File: src/rtl/cplx_addsub_pipe.sv
// Complex a+b / a-b on re and im, 2-cycle latency, full throughput; optional clamp to input width via CPLX_ADDSUB_SAT_EN.
// Global stall: when dout_valid & ~dout_ready every stage holds and din_ready drops.
module cplx_addsub_pipe #(
   parameter int SIGN_BIT = 1,
   parameter int INT_BIT  = 6,
   parameter int FLT_BIT  = 6,
   parameter int CNT_W    = 16,
   localparam int DW      = SIGN_BIT + INT_BIT + FLT_BIT,
`ifdef CPLX_ADDSUB_SAT_EN
   localparam int OW      = DW
`else
   localparam int OW      = DW + 1
`endif
) (
   input  logic             clk,
   input  logic             rst_n,
   input  logic             din_valid,
   output logic             din_ready,
   input  logic             mode,
   input  logic [DW-1:0]    din_a_re,
   input  logic [DW-1:0]    din_a_im,
   input  logic [DW-1:0]    din_b_re,
   input  logic [DW-1:0]    din_b_im,
   output logic             dout_valid,
   input  logic             dout_ready,
   output logic [OW-1:0]    dout_re,
   output logic [OW-1:0]    dout_im,
   output logic             dout_ovf,
   input  logic             sat_clr,
   output logic [CNT_W-1:0] sat_cnt
);
   localparam int EW = DW + 1;

   logic             en;
   logic             s1_vld_q, s1_vld_d, s1_mode_q, s1_mode_d;
   logic [EW-1:0]    s1_a_re_q, s1_a_re_d, s1_a_im_q, s1_a_im_d;
   logic [EW-1:0]    s1_b_re_q, s1_b_re_d, s1_b_im_q, s1_b_im_d;
   logic             s2_vld_q, s2_vld_d;
   logic [OW-1:0]    re_q, re_d, im_q, im_d;
   logic             ovf_q, ovf_d;
   logic [CNT_W-1:0] sat_cnt_q, sat_cnt_d;
   logic [EW-1:0]    sum_re, sum_im;

   function automatic logic [EW-1:0] addsub(input logic m, input logic [EW-1:0] a,
                                            input logic [EW-1:0] b);
      return a + (m ? ~b : b) + {{(EW-1){1'b0}}, m};
   endfunction

`ifdef CPLX_ADDSUB_SAT_EN
   function automatic logic ovf_of(input logic [EW-1:0] s);
      return s[DW] ^ s[DW-1];
   endfunction

   function automatic logic [DW-1:0] clamp(input logic [EW-1:0] s);
      if (!ovf_of(s))
         return s[DW-1:0];
      return s[DW] ? {1'b1, {(DW-1){1'b0}}} : {1'b0, {(DW-1){1'b1}}};
   endfunction
`else
   logic unused_sat_clr;
   assign unused_sat_clr = sat_clr;
`endif

   assign en        = ~s2_vld_q | dout_ready;
   assign din_ready = en;
   assign sum_re    = addsub(s1_mode_q, s1_a_re_q, s1_b_re_q);
   assign sum_im    = addsub(s1_mode_q, s1_a_im_q, s1_b_im_q);

   always_comb begin
      s1_vld_d  = s1_vld_q;
      s1_mode_d = s1_mode_q;
      s1_a_re_d = s1_a_re_q;
      s1_a_im_d = s1_a_im_q;
      s1_b_re_d = s1_b_re_q;
      s1_b_im_d = s1_b_im_q;
      s2_vld_d  = s2_vld_q;
      re_d      = re_q;
      im_d      = im_q;
      ovf_d     = ovf_q;
      sat_cnt_d = sat_cnt_q;
      if (en) begin
         s1_vld_d = din_valid;
         s2_vld_d = s1_vld_q;
         if (din_valid) begin
            s1_mode_d = mode;
            s1_a_re_d = {din_a_re[DW-1], din_a_re};
            s1_a_im_d = {din_a_im[DW-1], din_a_im};
            s1_b_re_d = {din_b_re[DW-1], din_b_re};
            s1_b_im_d = {din_b_im[DW-1], din_b_im};
         end
         if (s1_vld_q) begin
`ifdef CPLX_ADDSUB_SAT_EN
            re_d  = clamp(sum_re);
            im_d  = clamp(sum_im);
            ovf_d = ovf_of(sum_re) | ovf_of(sum_im);
`else
            re_d  = sum_re;
            im_d  = sum_im;
            ovf_d = 1'b0;
`endif
         end
      end
`ifdef CPLX_ADDSUB_SAT_EN
      // Clear beats a same-cycle increment; the counter sticks at all-ones.
      if (sat_clr)
         sat_cnt_d = '0;
      else if (s2_vld_q && dout_ready && ovf_q && !(&sat_cnt_q))
         sat_cnt_d = sat_cnt_q + CNT_W'(1);
`else
      sat_cnt_d = '0;
`endif
   end

   always_ff @(posedge clk) begin
      if (!rst_n) begin
         s1_vld_q  <= 1'b0;
         s1_mode_q <= 1'b0;
         s1_a_re_q <= '0;
         s1_a_im_q <= '0;
         s1_b_re_q <= '0;
         s1_b_im_q <= '0;
         s2_vld_q  <= 1'b0;
         re_q      <= '0;
         im_q      <= '0;
         ovf_q     <= 1'b0;
         sat_cnt_q <= '0;
      end else begin
         s1_vld_q  <= s1_vld_d;
         s1_mode_q <= s1_mode_d;
         s1_a_re_q <= s1_a_re_d;
         s1_a_im_q <= s1_a_im_d;
         s1_b_re_q <= s1_b_re_d;
         s1_b_im_q <= s1_b_im_d;
         s2_vld_q  <= s2_vld_d;
         re_q      <= re_d;
         im_q      <= im_d;
         ovf_q     <= ovf_d;
         sat_cnt_q <= sat_cnt_d;
      end
   end

   assign dout_valid = s2_vld_q;
   assign dout_re    = re_q;
   assign dout_im    = im_q;
   assign dout_ovf   = ovf_q;
   assign sat_cnt    = sat_cnt_q;
endmodule

File: config.mk
export PLATFORM = asap7
export DESIGN_NAME = cplx_addsub_pipe
export DESIGN_NICKNAME = d
export VERILOG_FILES = /design/src/rtl/cplx_addsub_pipe.sv
export SDC_FILE = /design/constraint.sdc
export NUM_CORES = 1
export LEC_CHECK = 0
export BUFFER_PORTS_ARGS = -buffer_cell BUFx2_ASAP7_75t_R
export CAP_MARGIN = 20
export CORE_UTILIZATION = 31
export CORNER = BC
export CTS_CLUSTER_SIZE = 24
export DETAILED_ROUTE_END_ITERATION = 8
export GPL_TIMING_DRIVEN = 0
export SYNTH_ARGS = -nofsm -noshare
export SYNTH_HDL_FRONTEND = slang
export SYNTH_SLANG_ARGS = --single-unit
File: constraint.sdc
# times in ps, capacitances in fF
create_clock -name clk -period 990 [get_ports clk]
set_clock_uncertainty 10 [all_clocks]
set_input_delay 198 -clock clk [delete_from_list [all_inputs] [get_ports clk]]
set_output_delay 198 -clock clk [all_outputs]
set_load 1 [all_outputs]
File: asap7_excerpts/config.mk
# Excerpt of asap7/config.mk
# A value set with ?= is a default, which the design's own settings replace.
export DONT_USE_CELLS          = *x1p*_ASAP7* *xp*_ASAP7*
export DONT_USE_CELLS          += SDF* ICG*
export MIN_ROUTING_LAYER       ?= M2
export MIN_CLK_ROUTING_LAYER   ?= M4
export MAX_ROUTING_LAYER       ?= M7
File: asap7_excerpts/tech.lef
# Excerpt of asap7/lef/asap7_tech_1x_201209.lef
LAYER M1
  TYPE ROUTING ;
  DIRECTION VERTICAL ;
  PITCH 0.036 ;
  WIDTH 0.018 ;
END M1
LAYER M2
  TYPE ROUTING ;
  DIRECTION HORIZONTAL ;
  WIDTH 0.018 ;
  PITCH 0.045 0.036 ;
END M2
LAYER M3
  TYPE ROUTING ;
  DIRECTION VERTICAL ;
  PITCH 0.036 ;
  WIDTH 0.018 ;
END M3
LAYER M4
  TYPE ROUTING ;
  DIRECTION HORIZONTAL ;
  PITCH 0.048 ;
  WIDTH 0.024 ;
END M4
LAYER M5
  TYPE ROUTING ;
  DIRECTION VERTICAL ;
  PITCH 0.048 ;
  WIDTH 0.024 ;
END M5
LAYER M6
  TYPE ROUTING ;
  DIRECTION HORIZONTAL ;
  PITCH 0.064 ;
  WIDTH 0.032 ;
END M6
LAYER M7
  TYPE ROUTING ;
  DIRECTION VERTICAL ;
  PITCH 0.064 ;
  WIDTH 0.032 ;
  TYPE ROUTING ;
  DIRECTION VERTICAL ;
END M7
# Excerpt of asap7/lef/asap7sc7p5t_28_R_1x_220121a.lef
SITE asap7sc7p5t
  CLASS CORE ;
  SIZE 0.054 BY 0.270 ;
END asap7sc7p5t
File: asap7_excerpts/setRC.tcl
# Excerpt of asap7/setRC.tcl
# Resistance in kohm and capacitance in fF, per um of wire. Final timing uses extracted values instead.
set_layer_rc -layer M2 -resistance 4.62311E-02 -capacitance 1.84542E-01
set_layer_rc -layer M3 -resistance 3.63251E-02 -capacitance 1.53955E-01
set_layer_rc -layer M4 -resistance 2.03083E-02 -capacitance 1.89434E-01
set_layer_rc -layer M5 -resistance 1.93005E-02 -capacitance 1.71593E-01
set_layer_rc -layer M6 -resistance 1.18619E-02 -capacitance 1.76146E-01
set_layer_rc -layer M7 -resistance 1.25311E-02 -capacitance 1.47030E-01
set_wire_rc -signal -resistance 3.23151E-02 -capacitance 1.73323E-01
set_wire_rc -clock -resistance 5.13971E-02 -capacitance 1.44549E-01
File: asap7_excerpts/cells.lib
/* An excerpt, not the whole library; the values are those that the flow read. Cells: for some kinds
   of gate, the type with the most total area after synthesis of run 1. Some cells of the worst
   setup path after synthesis of run 1 are included. Some of that path's arcs have their delay
   table, in full. All files have the units and conditions of the first. Other cells, attributes and
   tables are omitted. */
/* asap7/lib/NLDM/asap7sc7p5t_INVBUF_RVT_FF_nldm_220122.lib.gz */
library (asap7sc7p5t_INVBUF_RVT_FF_nldm_211120) {
  delay_model : table_lookup;
  capacitive_load_unit (1,ff);
  leakage_power_unit : "1pW";
  time_unit : "1ps";
  voltage_unit : "1V";
  input_threshold_pct_fall : 50;
  input_threshold_pct_rise : 50;
  nom_temperature : 0;
  nom_voltage : 0.77;
  output_threshold_pct_fall : 50;
  output_threshold_pct_rise : 50;
  slew_lower_threshold_pct_fall : 10;
  slew_lower_threshold_pct_rise : 10;
  slew_upper_threshold_pct_fall : 90;
  slew_upper_threshold_pct_rise : 90;
  operating_conditions (PVT_0P77V_0C) {
    process : 1;
    temperature : 0;
    voltage : 0.77;
  }
  lu_table_template (delay_template_7x7_x1) {
    variable_1 : input_net_transition;
    variable_2 : total_output_net_capacitance;
  }
  cell (INVx1_ASAP7_75t_R) {
    area : 0.04374;
    pin (Y) {
      direction : output;
      function : "!A";
      max_capacitance : 46.08;
      timing () {
        related_pin : "A";
        timing_sense : negative_unate;
        timing_type : combinational;
        cell_rise (delay_template_7x7_x1) {
          index_1 ("5, 10, 20, 40, 80, 160, 320");
          index_2 ("0.72, 1.44, 2.88, 5.76, 11.52, 23.04, 46.08");
          values ( \
            "5.14806, 7.10554, 10.9386, 18.4988, 33.611, 63.8098, 124.057", \
            "6.61307, 8.77241, 12.5882, 20.1878, 35.2695, 65.3812, 125.717", \
            "8.68634, 11.5546, 16.0743, 23.6779, 38.7117, 68.7532, 129.057", \
            "11.5826, 15.3862, 21.4407, 30.6086, 45.8807, 76.0423, 136.01", \
            "15.5679, 20.7902, 28.861, 41.2033, 59.6935, 89.9615, 149.886", \
            "21.3729, 28.3053, 39.0587, 55.8996, 80.5968, 117.616, 178.899", \
            "30.1036, 39.2435, 53.6985, 75.924, 109.691, 159.007, 233.942" \
          );
        }
      }
    }
    pin (A) {
      direction : input;
      capacitance : 0.683716;
      rise_capacitance : 0.683678;
      fall_capacitance : 0.683716;
    }
  }
}
/* asap7/lib/NLDM/asap7sc7p5t_OA_RVT_FF_nldm_211120.lib.gz */
library (asap7sc7p5t_OA_RVT_FF_nldm_211120) {
  cell (OA211x2_ASAP7_75t_R) {
    area : 0.11664;
    leakage_power () {
      value : 109.87;
    }
    pin (Y) {
      direction : output;
      function : "(A1 * B * C) + (A2 * B * C)";
      max_capacitance : 92.16;
    }
    pin (A1) {
      direction : input;
      capacitance : 0.541166;
      rise_capacitance : 0.536639;
      fall_capacitance : 0.541166;
    }
    pin (A2) {
      direction : input;
      capacitance : 0.570419;
      rise_capacitance : 0.570067;
      fall_capacitance : 0.570419;
    }
    pin (B) {
      direction : input;
      capacitance : 0.437017;
      rise_capacitance : 0.437017;
      fall_capacitance : 0.430291;
    }
    pin (C) {
      direction : input;
      capacitance : 0.447261;
      rise_capacitance : 0.447261;
      fall_capacitance : 0.439142;
    }
  }
}
/* asap7/lib/NLDM/asap7sc7p5t_SIMPLE_RVT_FF_nldm_211120.lib.gz */
library (asap7sc7p5t_SIMPLE_RVT_FF_nldm_250407) {
  lu_table_template (delay_template_7x7) {
    variable_1 : input_net_transition;
    variable_2 : total_output_net_capacitance;
  }
  cell (NOR2x1_ASAP7_75t_R) {
    area : 0.08748;
    pin (Y) {
      direction : output;
      function : "(!A * !B)";
      max_capacitance : 46.08;
      timing () {
        related_pin : "B";
        timing_sense : negative_unate;
        timing_type : combinational;
        cell_fall (delay_template_7x7) {
          index_1 ("5, 10, 20, 40, 80, 160, 320");
          index_2 ("0.72, 1.44, 2.88, 5.76, 11.52, 23.04, 46.08");
          values ( \
            "5.76459, 7.58798, 11.061, 17.8188, 31.1867, 57.8425, 111.108", \
            "7.09374, 9.07232, 12.5792, 19.3799, 32.7821, 59.4597, 112.744", \
            "8.81029, 11.4265, 15.6103, 22.5113, 35.9617, 62.696, 115.993", \
            "11.1162, 14.5169, 20.0074, 28.5541, 42.3803, 69.1332, 122.453", \
            "14.1667, 18.6409, 25.8586, 37.1815, 54.4579, 82.1005, 135.469", \
            "18.2503, 24.149, 33.5791, 48.4299, 71.3225, 106.142, 161.47", \
            "23.5388, 31.4111, 43.8414, 63.4648, 93.5587, 139.744, 209.659" \
          );
        }
      }
    }
    pin (A) {
      direction : input;
      capacitance : 1.08944;
      rise_capacitance : 1.05275;
      fall_capacitance : 1.08944;
    }
    pin (B) {
      direction : input;
      capacitance : 1.10419;
      rise_capacitance : 1.10419;
      fall_capacitance : 1.10223;
    }
  }
  cell (XNOR2x2_ASAP7_75t_R) {
    area : 0.16038;
    cell_leakage_power : 154.365;
    leakage_power () {
      value : 154.365;
    }
    pin (Y) {
      direction : output;
      function : "(A * B) + (!A * !B)";
      max_capacitance : 92.16;
    }
    pin (A) {
      direction : input;
      capacitance : 1.08224;
      rise_capacitance : 1.07583;
      fall_capacitance : 1.08224;
    }
    pin (B) {
      direction : input;
      capacitance : 1.01434;
      rise_capacitance : 1.01434;
      fall_capacitance : 0.918217;
    }
  }
}
/* asap7/lib/NLDM/asap7sc7p5t_SEQ_RVT_FF_nldm_220123.lib */
library (asap7sc7p5t_SEQ_RVT_FF_nldm_220123) {
  cell (DFFHQNx1_ASAP7_75t_R) {
    area : 0.2916;
    leakage_power () {
      value : 150.698;
    }
    pin (QN) {
      direction : output;
      function : "IQN";
      max_capacitance : 46.08;
    }
    pin (CLK) {
      direction : input;
      capacitance : 0.52201;
      rise_capacitance : 0.517449;
      fall_capacitance : 0.52201;
    }
    pin (D) {
      direction : input;
      capacitance : 0.62135;
      rise_capacitance : 0.62135;
      fall_capacitance : 0.619256;
    }
    ff (IQN,IQNN) {
      clocked_on : "CLK";
      next_state : "!D";
    }
  }
}
---- Yosys cells after proc, flatten, opt, wreduce, memory -nomap -nowiden ----
Cells that the tools add are included.
storage, ports and cells
  register bits ........................... 83
  latch bits .............................. 0
  RAM bits ................................ 0
  bits in read-only memories .............. 0
  input bits .............................. 58
  output and inout bits ................... 47
  logic and storage cells ................. 21
  memories ................................ 0
operators by class
  $add $sub $neg .......................... 4
  multiply operators ...................... 0
  divide/modulo/power cells ............... 0
  magnitude comparators ................... 0
  eq/ne operators ......................... 0
  shifts and indexed selects .............. 0
  mux-type cells .......................... 2
  bitwise logic cells ..................... 4
  reductions and logical operators ........ 2
operators with widths
  cell               count
  $add A14 B1 Y14    2
  $add A14 B14 Y14   2
  $mux W14           2
  $not A14 Y14       2
  $reduce_and A2 Y1  2
  $not A1 Y1         1
  $or A1 B1 Y1       1

---- Longest topological paths before layout ----
Gate-level depths: netlist of run 1.
  word-level depth ........................ 4
  mapped depth ............................ 17

---- Worst setup path after synthesis of run 1 ----
OpenSTA, ideal clock, no wires.
  path type ............................... in2out
  start point ............................. in dout_ready
  end point ............................... out din_ready
  arrival ................................. 264.0 ps
  slack ................................... 518.0 ps
  stages on the path ...................... 3
  buffers on the path ..................... 1
  cells stage by stage .................... NOR2x1 > INVx1 > BUFx2
on the way
  cells in the longest elaborated chain, start to end .. 1
ends and longest elaborated chain
  element             RTL line  RTL
  start: declaration  25        input logic dout_ready,
  $or A1 B1 Y1        64        assign en = ~s2_vld_q | dout_ready;
  end: declaration    18        output logic din_ready,
Every way passes these cells.

---- Final worst setup path of run 1 ----
Same ends and word-level chain as after synthesis.

---- Cells and area after synthesis of run 1, for the excerpt's cell types ----
cells by type
  library cell                   count  area (µm²)
  DFFHQNx1                       83     24.203
  OA211x2                        103    12.014
  XNOR2x2                        53     8.500
  INVx1                          80     3.499
  NOR2x1                         22     1.925
  types not in the excerpt (37)  348    35.823
  total                          689    85.964

---- Cell delays on the worst setup path before layout of run 1 ----
OpenSTA, ideal clock, no wires.
start of the path
  path type ............................... in2out
  input arrival ........................... 198.0 ps
arcs
  library cell  arc   edge in and out  input slew (ps)  output load (fF)  arc delay (ps)  arrival at the output (ps)
  NOR2x1        B->Y  rise->fall       0.0              5.52              15.7            213.7
  INVx1         A->Y  fall->rise       32.6             4.02              22.9            236.6
  BUFx2         A->Y  rise->rise       30.6             7.18              27.4            264.0
at the end point
  arrival ................................. 264.0 ps
  required time ........................... 782.0 ps
  slack ................................... 518.0 ps

==> results of run 1 <==
[cells in the mapped netlist (2+ instances only)]
cell      number  share of area
NOR3x1         4         0.0075
AO211x2        3         0.0081
XNOR2x2       53          0.099
OR4x1          3         0.0036
AOI21x1        9          0.012
AO221x1        7          0.012
NOR2x1        22          0.022
XOR2x2        13          0.024
OR3x1         19          0.019
AO222x2        2         0.0041
AO32x1         5         0.0068
FAx1           4         0.0095
AND2x2        14          0.014
AO21x1        63          0.064
MAJx2          3         0.0046
NAND3x1        2         0.0037
OR2x2         16          0.016
AND3x1         9         0.0092
BUFx2         62          0.053
DFFHQNx1      83           0.28
AOI211x1      12          0.024
OA22x2         4         0.0068
AO31x2         2         0.0054
OA211x2      103           0.14
NAND2x1       54          0.055
AND4x1         2         0.0024
OA21x2        15          0.018
INVx1         80          0.041
OAI21x1        8          0.011
[cells by family after synthesis]
family | share of synthesized area
AOI/OAI and AO/OA | 0.321
and+or+nand+nor | 0.158
buffers and inverters | 0.100
DFF | 0.282
xor gates and xnor gates | 0.125
adders and majority gates | 0.0141
other | 0.000509
[state kept, by name, summed over array words and instances, names as in the netlist]
register,flops
dout_valid,1
dout_im,14
s1_vld_q,1
s1_a_im_q,13
s1_b_re_q,13
s1_a_re_q,13
s1_mode_q,1
s1_b_im_q,13
dout_re,14
[worst min-delay path, delay by kind of cell, from the launching register on]
family             cells  cell delay (ps)
DFF                    1               40
AOI/OAI and AO/OA      2               20
[layer usage]
layer | vias to the layer above | track usage | wire length (um)
M7 | - | 0 | 0
M6 | 0 | 0 | 0
M1 | 2574 | - | -
M5 | 2 | 0.0245 | 79
M3 | 380 | 0.138 | 955
M4 | 75 | 0.0267 | 225
M2 | 3511 | 0.188 | 939
[power groups by stage]
stage                     clock [W]  combinational, W  sequential (W)
after CTS                 0.0000836          0.000154        0.000148
final                     0.0000827          0.000154        0.000148
after global routing      0.0000876          0.000161        0.000149
after floorplan                   0          0.000130        0.000152
after detailed placement          0          0.000154        0.000153
after global placement            0          0.000153        0.000153
[cell type report]
| class | count | area, um2 | share of cell area |
|---|---|---|---|
| Tie cell | 17 | 0.744 | 0.00754 |
| Tap cell | 122 | 3.56 | 0.0361 |
| Multi-Input combinational cell | 459 | 53.1 | 0.539 |
| Sequential cell | 83 | 24.2 | 0.246 |
| Timing Repair Buffer | 86 | 6.27 | 0.0636 |
| Buffer | 66 | 5.13 | 0.0521 |
| Clock inverter | 7 | 1.15 | 0.0117 |
| Clock buffer | 9 | 0.919 | 0.00932 |
| Inverter | 80 | 3.50 | 0.0355 |
[stage by stage]
step | instances | hold slack [ps] | total power, W
6_report | 929 | 37.1 | 0.000385
5_1_grt | 929 | 38.7 | 0.000397
4_1_cts | 929 | 37.1 | 0.000386
3_5_place_dp | 913 | 36.0 | 0.000307
3_3_place_gp | 913 | 36.2 | 0.000306
2_1_floorplan | 705 | 34.3 | 0.000282
[final timing paths]
kind,startpoint,to,slack [ps],cells after the start
worst max register to register,s1_mode_q,dout_im[12],497,15
worst max-delay path,dout_ready,din_ready,467,5
worst min-delay path,dout_im[11],dout_im[11],37,2
worst min register to register,dout_im[11],dout_im[11],37,2
==> impl_results.md, run 1 <==
* Status: finished clean
* CTS root buf: BUFx4
* Max Cap Violations at 0
* Yosys warning total at 1
* RSZ-0062 raised after global routing: false
* Filler cells at around 1400
* Synthesized flop and latch total at 83
* Rel. slew slack at 0.787
* Postcts setup bufs at 0
* Peak VDD IR at around 1.2 mV
* Worst-Skew Late Latency at ~52 ps
* Gr ovfl total at 0
* Core Util, Final at 0.361
* Most common cell after layout, fill and taps aside: BUFx2
* Die ar. at between 300 and 400 um2
* Net load switching power at 0.000135 W
* Cell mode on critical path: BUFx2
* CP arrival at 315 ps
* Die H at about 19 um
* Clock Power Share at 0.215
* Vias at between 6000 and 7000
* Cell row count at 61
* Max stage delay cell, worst path: BUFx2
* Finished Cell Area at approximately 100 um2
* P&R area growth vs syn at 14.7%
* IO Count at 105
* Placed cell area at a little under 100 um2
* DP Worst Slack at 470 ps
* CP peak stage delay at about 33 ps
* Worst Path Required at slightly below 800 ps
* Sequential area share after synthesis at 0.282
* Hold Crit Class: flip-flop to flip-flop
* Crit Path Max Fanout at 10
* Post_cts resized at 0
* Number of global-route vias before repair at 5909
* DP HPWL at approximately 1.7 mm
* Gr usage total at 0.0768
* CTS Hold Bufs at 0
* Num CTS Buffers at 9
* # port buffers at 86
* Drt pass-1 iters at 4
* Period minus WS final at 523 ps
* P_leak at slightly above 60 nW
* GP Congestion at ~0.59
* Core ar. at between 200 and 300 um2
* Initial core utilization at 0.315
* Yosys cell types at 42
* Async S/R FF share, synth at 0
* Hold Violations, Final at 0
* Worst slew pin tran at 68.1 ps
* Iteration-0 DRC Markers at roughly 160
* Syn_area_per_cell at 0.125 um2
* CTS Sinks at 83
* CTS tree: built
* Fmax at between 1.5 and 2 GHz
* WS Path Type: input port to primary output
* Slew Viols, Final at 0
* Deepest clock path buffer count at 2
* Clock-pin slew on the worst setup and hold paths at roughly 23 ps
* Layout Nets at 864
* Sw Share at 0.350
* Largest net degree at the start of global routing at 17
* # H-tree levels at 3
* Period utilization at 0.528
* Routed WL at approximately 2.2 mm
* Via/cell ratio at ~7
* Worst path cell trace: BUFx2, NOR2x1, INVx1, BUFx2, BUFx2
* Primary FF master, synth: DFFHQNx1
* Cell Area, Synth at approximately 86 um2
* # diodes at 0
* Power Density at around 3900 mW/mm2
* Final setup viols at 0
* Wire length per cell at between 2 and 2.5 um
* Cell Int Power at about 0.00025 W
* Final worst slack at ~470 ps
* Most frequent cells in the layout: 148 x BUFx2, 103 x OA211x2, 83 x DFFHQNx1
* Cell count after synthesis at roughly 690
* CP Capture Type: primary output
* Delay-heaviest family, CP: buffers and inverters
* CP bufs+invs at 4
* Combinational Power Share at 0.401
* First-pass GRT wire length at roughly 3.3 mm
* Type of origin of the critical path: input port
* ANT nets after route at 0
* Die extent in x at ~19 um
* Setup TNS at 0 ps
* DRC at 0
* Share of cells above drive strength 1 at 0.494
* Flop pwr share at 0.385
No activity file was read; power rests on OpenSTA's default activity.
==> run 2, diff against run 1 <==
clock period = 440 ps   (was 990 ps; I/O delays follow)
==> impl_results.md, run 2 (same netlist as run 1, synthesis figures left out) <==
* Worst Path Required at 482 ps (-300 ps)
* Worst-Skew Late Latency at 51 ps (about the same)
* Gr usage total at 0.0760 (-0.000758)
* ANT nets after route at 0 (unchanged)
* Drt pass-1 iters at 4 (unchanged)
* Deepest clock path buffer count at 2 (unchanged)
* Routed WL at 2.17 mm (-1.6%)
* P_leak at 61.7 nW (-0.44%)
* WS Path Type: flip-flop to flip-flop
* P&R area growth vs syn at 14.3%
* CTS root buf: BUFx4
* Fmax at around 2.4 GHz
* Overall Power at 0.000864 W (+120%)
* Crit Path Max Fanout at 35 (+25)
* RSZ-0062 raised after global routing: false
* Num CTS Buffers at 9 (unchanged)
* Status: finished clean
* Die extent in x at 18.7 um (unchanged)
* First-pass GRT wire length at 3.23 mm (-0.83%)
* Slew Viols, Final at 0 (unchanged)
* Worst Hold Path EP: dout_im[11]
* Period utilization at 0.965
* # diodes at 0 (unchanged)
* IO Count at 105 (unchanged)
* Period minus WS final at 425 ps
* DRC at 0 (unchanged)
* Internal reg-to-reg setup slack at 15 ps (-481 ps)
* Final setup viols at 0 (unchanged)
* Cells on Worst Hold Path at 2 (unchanged)
* Number of global-route vias before repair at 5889 (-0.34%)
* Worst reg2reg startpoint: s1_mode_q
* Cell row count at 61 (unchanged)
* Reg2reg path depth at 12 (-3)
* Peak VDD IR at 2.66 mV (+120%)
* Largest net degree at the start of global routing at 29 (+12)
* Max Cap Violations at 0 (unchanged)
* Reg2reg end: dout_im[12]
* Initial core utilization at 0.315 (unchanged)
* Worst slew pin tran at 68.2 ps (+0.123 ps)
* Vias at 6546 (+0.061%)
* Iteration-0 DRC Markers at 196 (+20%)
* Hold path startpoint: dout_im[11]
* CTS Hold Bufs at 0 (unchanged)
* Die H at 18.7 um (unchanged)
* Via/cell ratio at 7.07 (+0.39%)
* Hold Violations, Final at 0 (unchanged)
* Post_cts resized at 0 (unchanged)
* Hold Crit Class: flip-flop to flip-flop
* Clock-pin slew on the worst setup and hold paths at 23 ps (about the same)
* # H-tree levels at 3 (unchanged)
* Gr ovfl total at 0 (unchanged)
* Layout Nets at 861 (-0.35%)
* Share of cells above drive strength 1 at 0.493 (-0.00189)
* GP Congestion at 0.588 (unchanged)
* Hold Slack at 37.3 ps (+0.227 ps)
* Rel. slew slack at 0.787 (about the same)
* Power Density at 8790 mW/mm2 (+130%)
* CP Capture Type: flip-flop
* Wire length per cell at 2.34 um (-1.3%)
* DP HPWL at 1.74 mm (unchanged)
* Filler cells at 1405 (+0.29%)
* CP arrival at 467 ps (+152 ps)
* Most frequent cells in the layout: 146 x BUFx2, 103 x OA211x2, 83 x DFFHQNx1
* Core ar. at 273 um2 (unchanged)
* Most common cell after layout, fill and taps aside: BUFx2
* CTS tree: built
* # port buffers at 86 (unchanged)
* CTS Sinks at 83 (unchanged)
* Core Util, Final at 0.360 (-0.000961)
* Type of origin of the critical path: flip-flop
* Die ar. at 348 um2 (unchanged)
-- run 2: repair_timing --
action / CTS / global route
setup buffers: 0 / 0
setup endpoints to repair: 4 / 2
endpoints found under the hold margin: 0 / 0
pin swaps: 1 / 1
-- run 2: how the worst max path moves through the flow --
| stage | start | endpoint | slack, ps | depth (start not counted) |
|---|---|---|---|---|
| after floorplan | s1_mode_q | dout_re[12] | 4 | 15 |
| after detailed placement | s1_mode_q | dout_im[12] | -58 | 15 |
| after CTS | s1_mode_q | dout_im[12] | 2 | 13 |
| after global placement | s1_mode_q | dout_im[12] | -55 | 15 |
| after global routing | s1_mode_q | dout_im[12] | 3 | 12 |
| final | s1_mode_q | dout_im[12] | 15 | 12 |
-- run 2: metrics by stage --
stage | setup slack (ps) | cell area [um2] | cells | setup TNS [ps]
2_1_floorplan | 4.01 | 86.7 | 705 | 0
3_3_place_gp | -55.0 | 96.5 | 913 | -121
3_5_place_dp | -58.2 | 96.5 | 913 | -132
4_1_cts | 1.73 | 98.4 | 927 | 0
5_1_grt | 3.33 | 98.3 | 926 | 0
6_report | 15.4 | 98.3 | 926 | 0
-- run 2: power by group --
group,internal [W],switching [W],total [W],leakage [nW]
logic,0.000187,0.000158,0.000345,47.1
registers,0.000312,0.0000214,0.000333,13.4
clock network,0.0000629,0.000123,0.000186,1.27
total,0.000562,0.000302,0.000864,61.7
-- run 2: cell type report --
type | count | area (um2) | share of cell area
sequential | 83 | 24.2 | 0.246
buffer | 63 | 4.87 | 0.0495
tap | 122 | 3.56 | 0.0362
inverter | 80 | 3.50 | 0.0356
timing repair buffer | 86 | 6.27 | 0.0638
tie | 17 | 0.744 | 0.00756
multi-input combinational | 459 | 53.1 | 0.540
clock inverter | 7 | 1.15 | 0.0117
clock buffer | 9 | 0.919 | 0.00934
-- run 2: routing by layer --
| layer | GRT usage | vias up | wire length [um] |
|---|---|---|---|
| M3 | 0.137 | 372 | 938 |
| M4 | 0.0277 | 62 | 221 |
| M5 | 0.0237 | 0 | 75 |
| M7 | 0 | - | 0 |
| M1 | - | 2568 | - |
| M2 | 0.186 | 3544 | 929 |
| M6 | 0 | 0 | 0 |
-- run 2: critical path: stages, from the launching register on --
cell,delay [ps]
DFFHQNx1,42
BUFx6f,27
XOR2x2,38
FAx1,29
OA21x2,27
AO32x1,31
OA211x2,27
OR4x1,30
AND2x2,18
OA211x2,26
FAx1,51
OR3x1,28
OA211x2,25
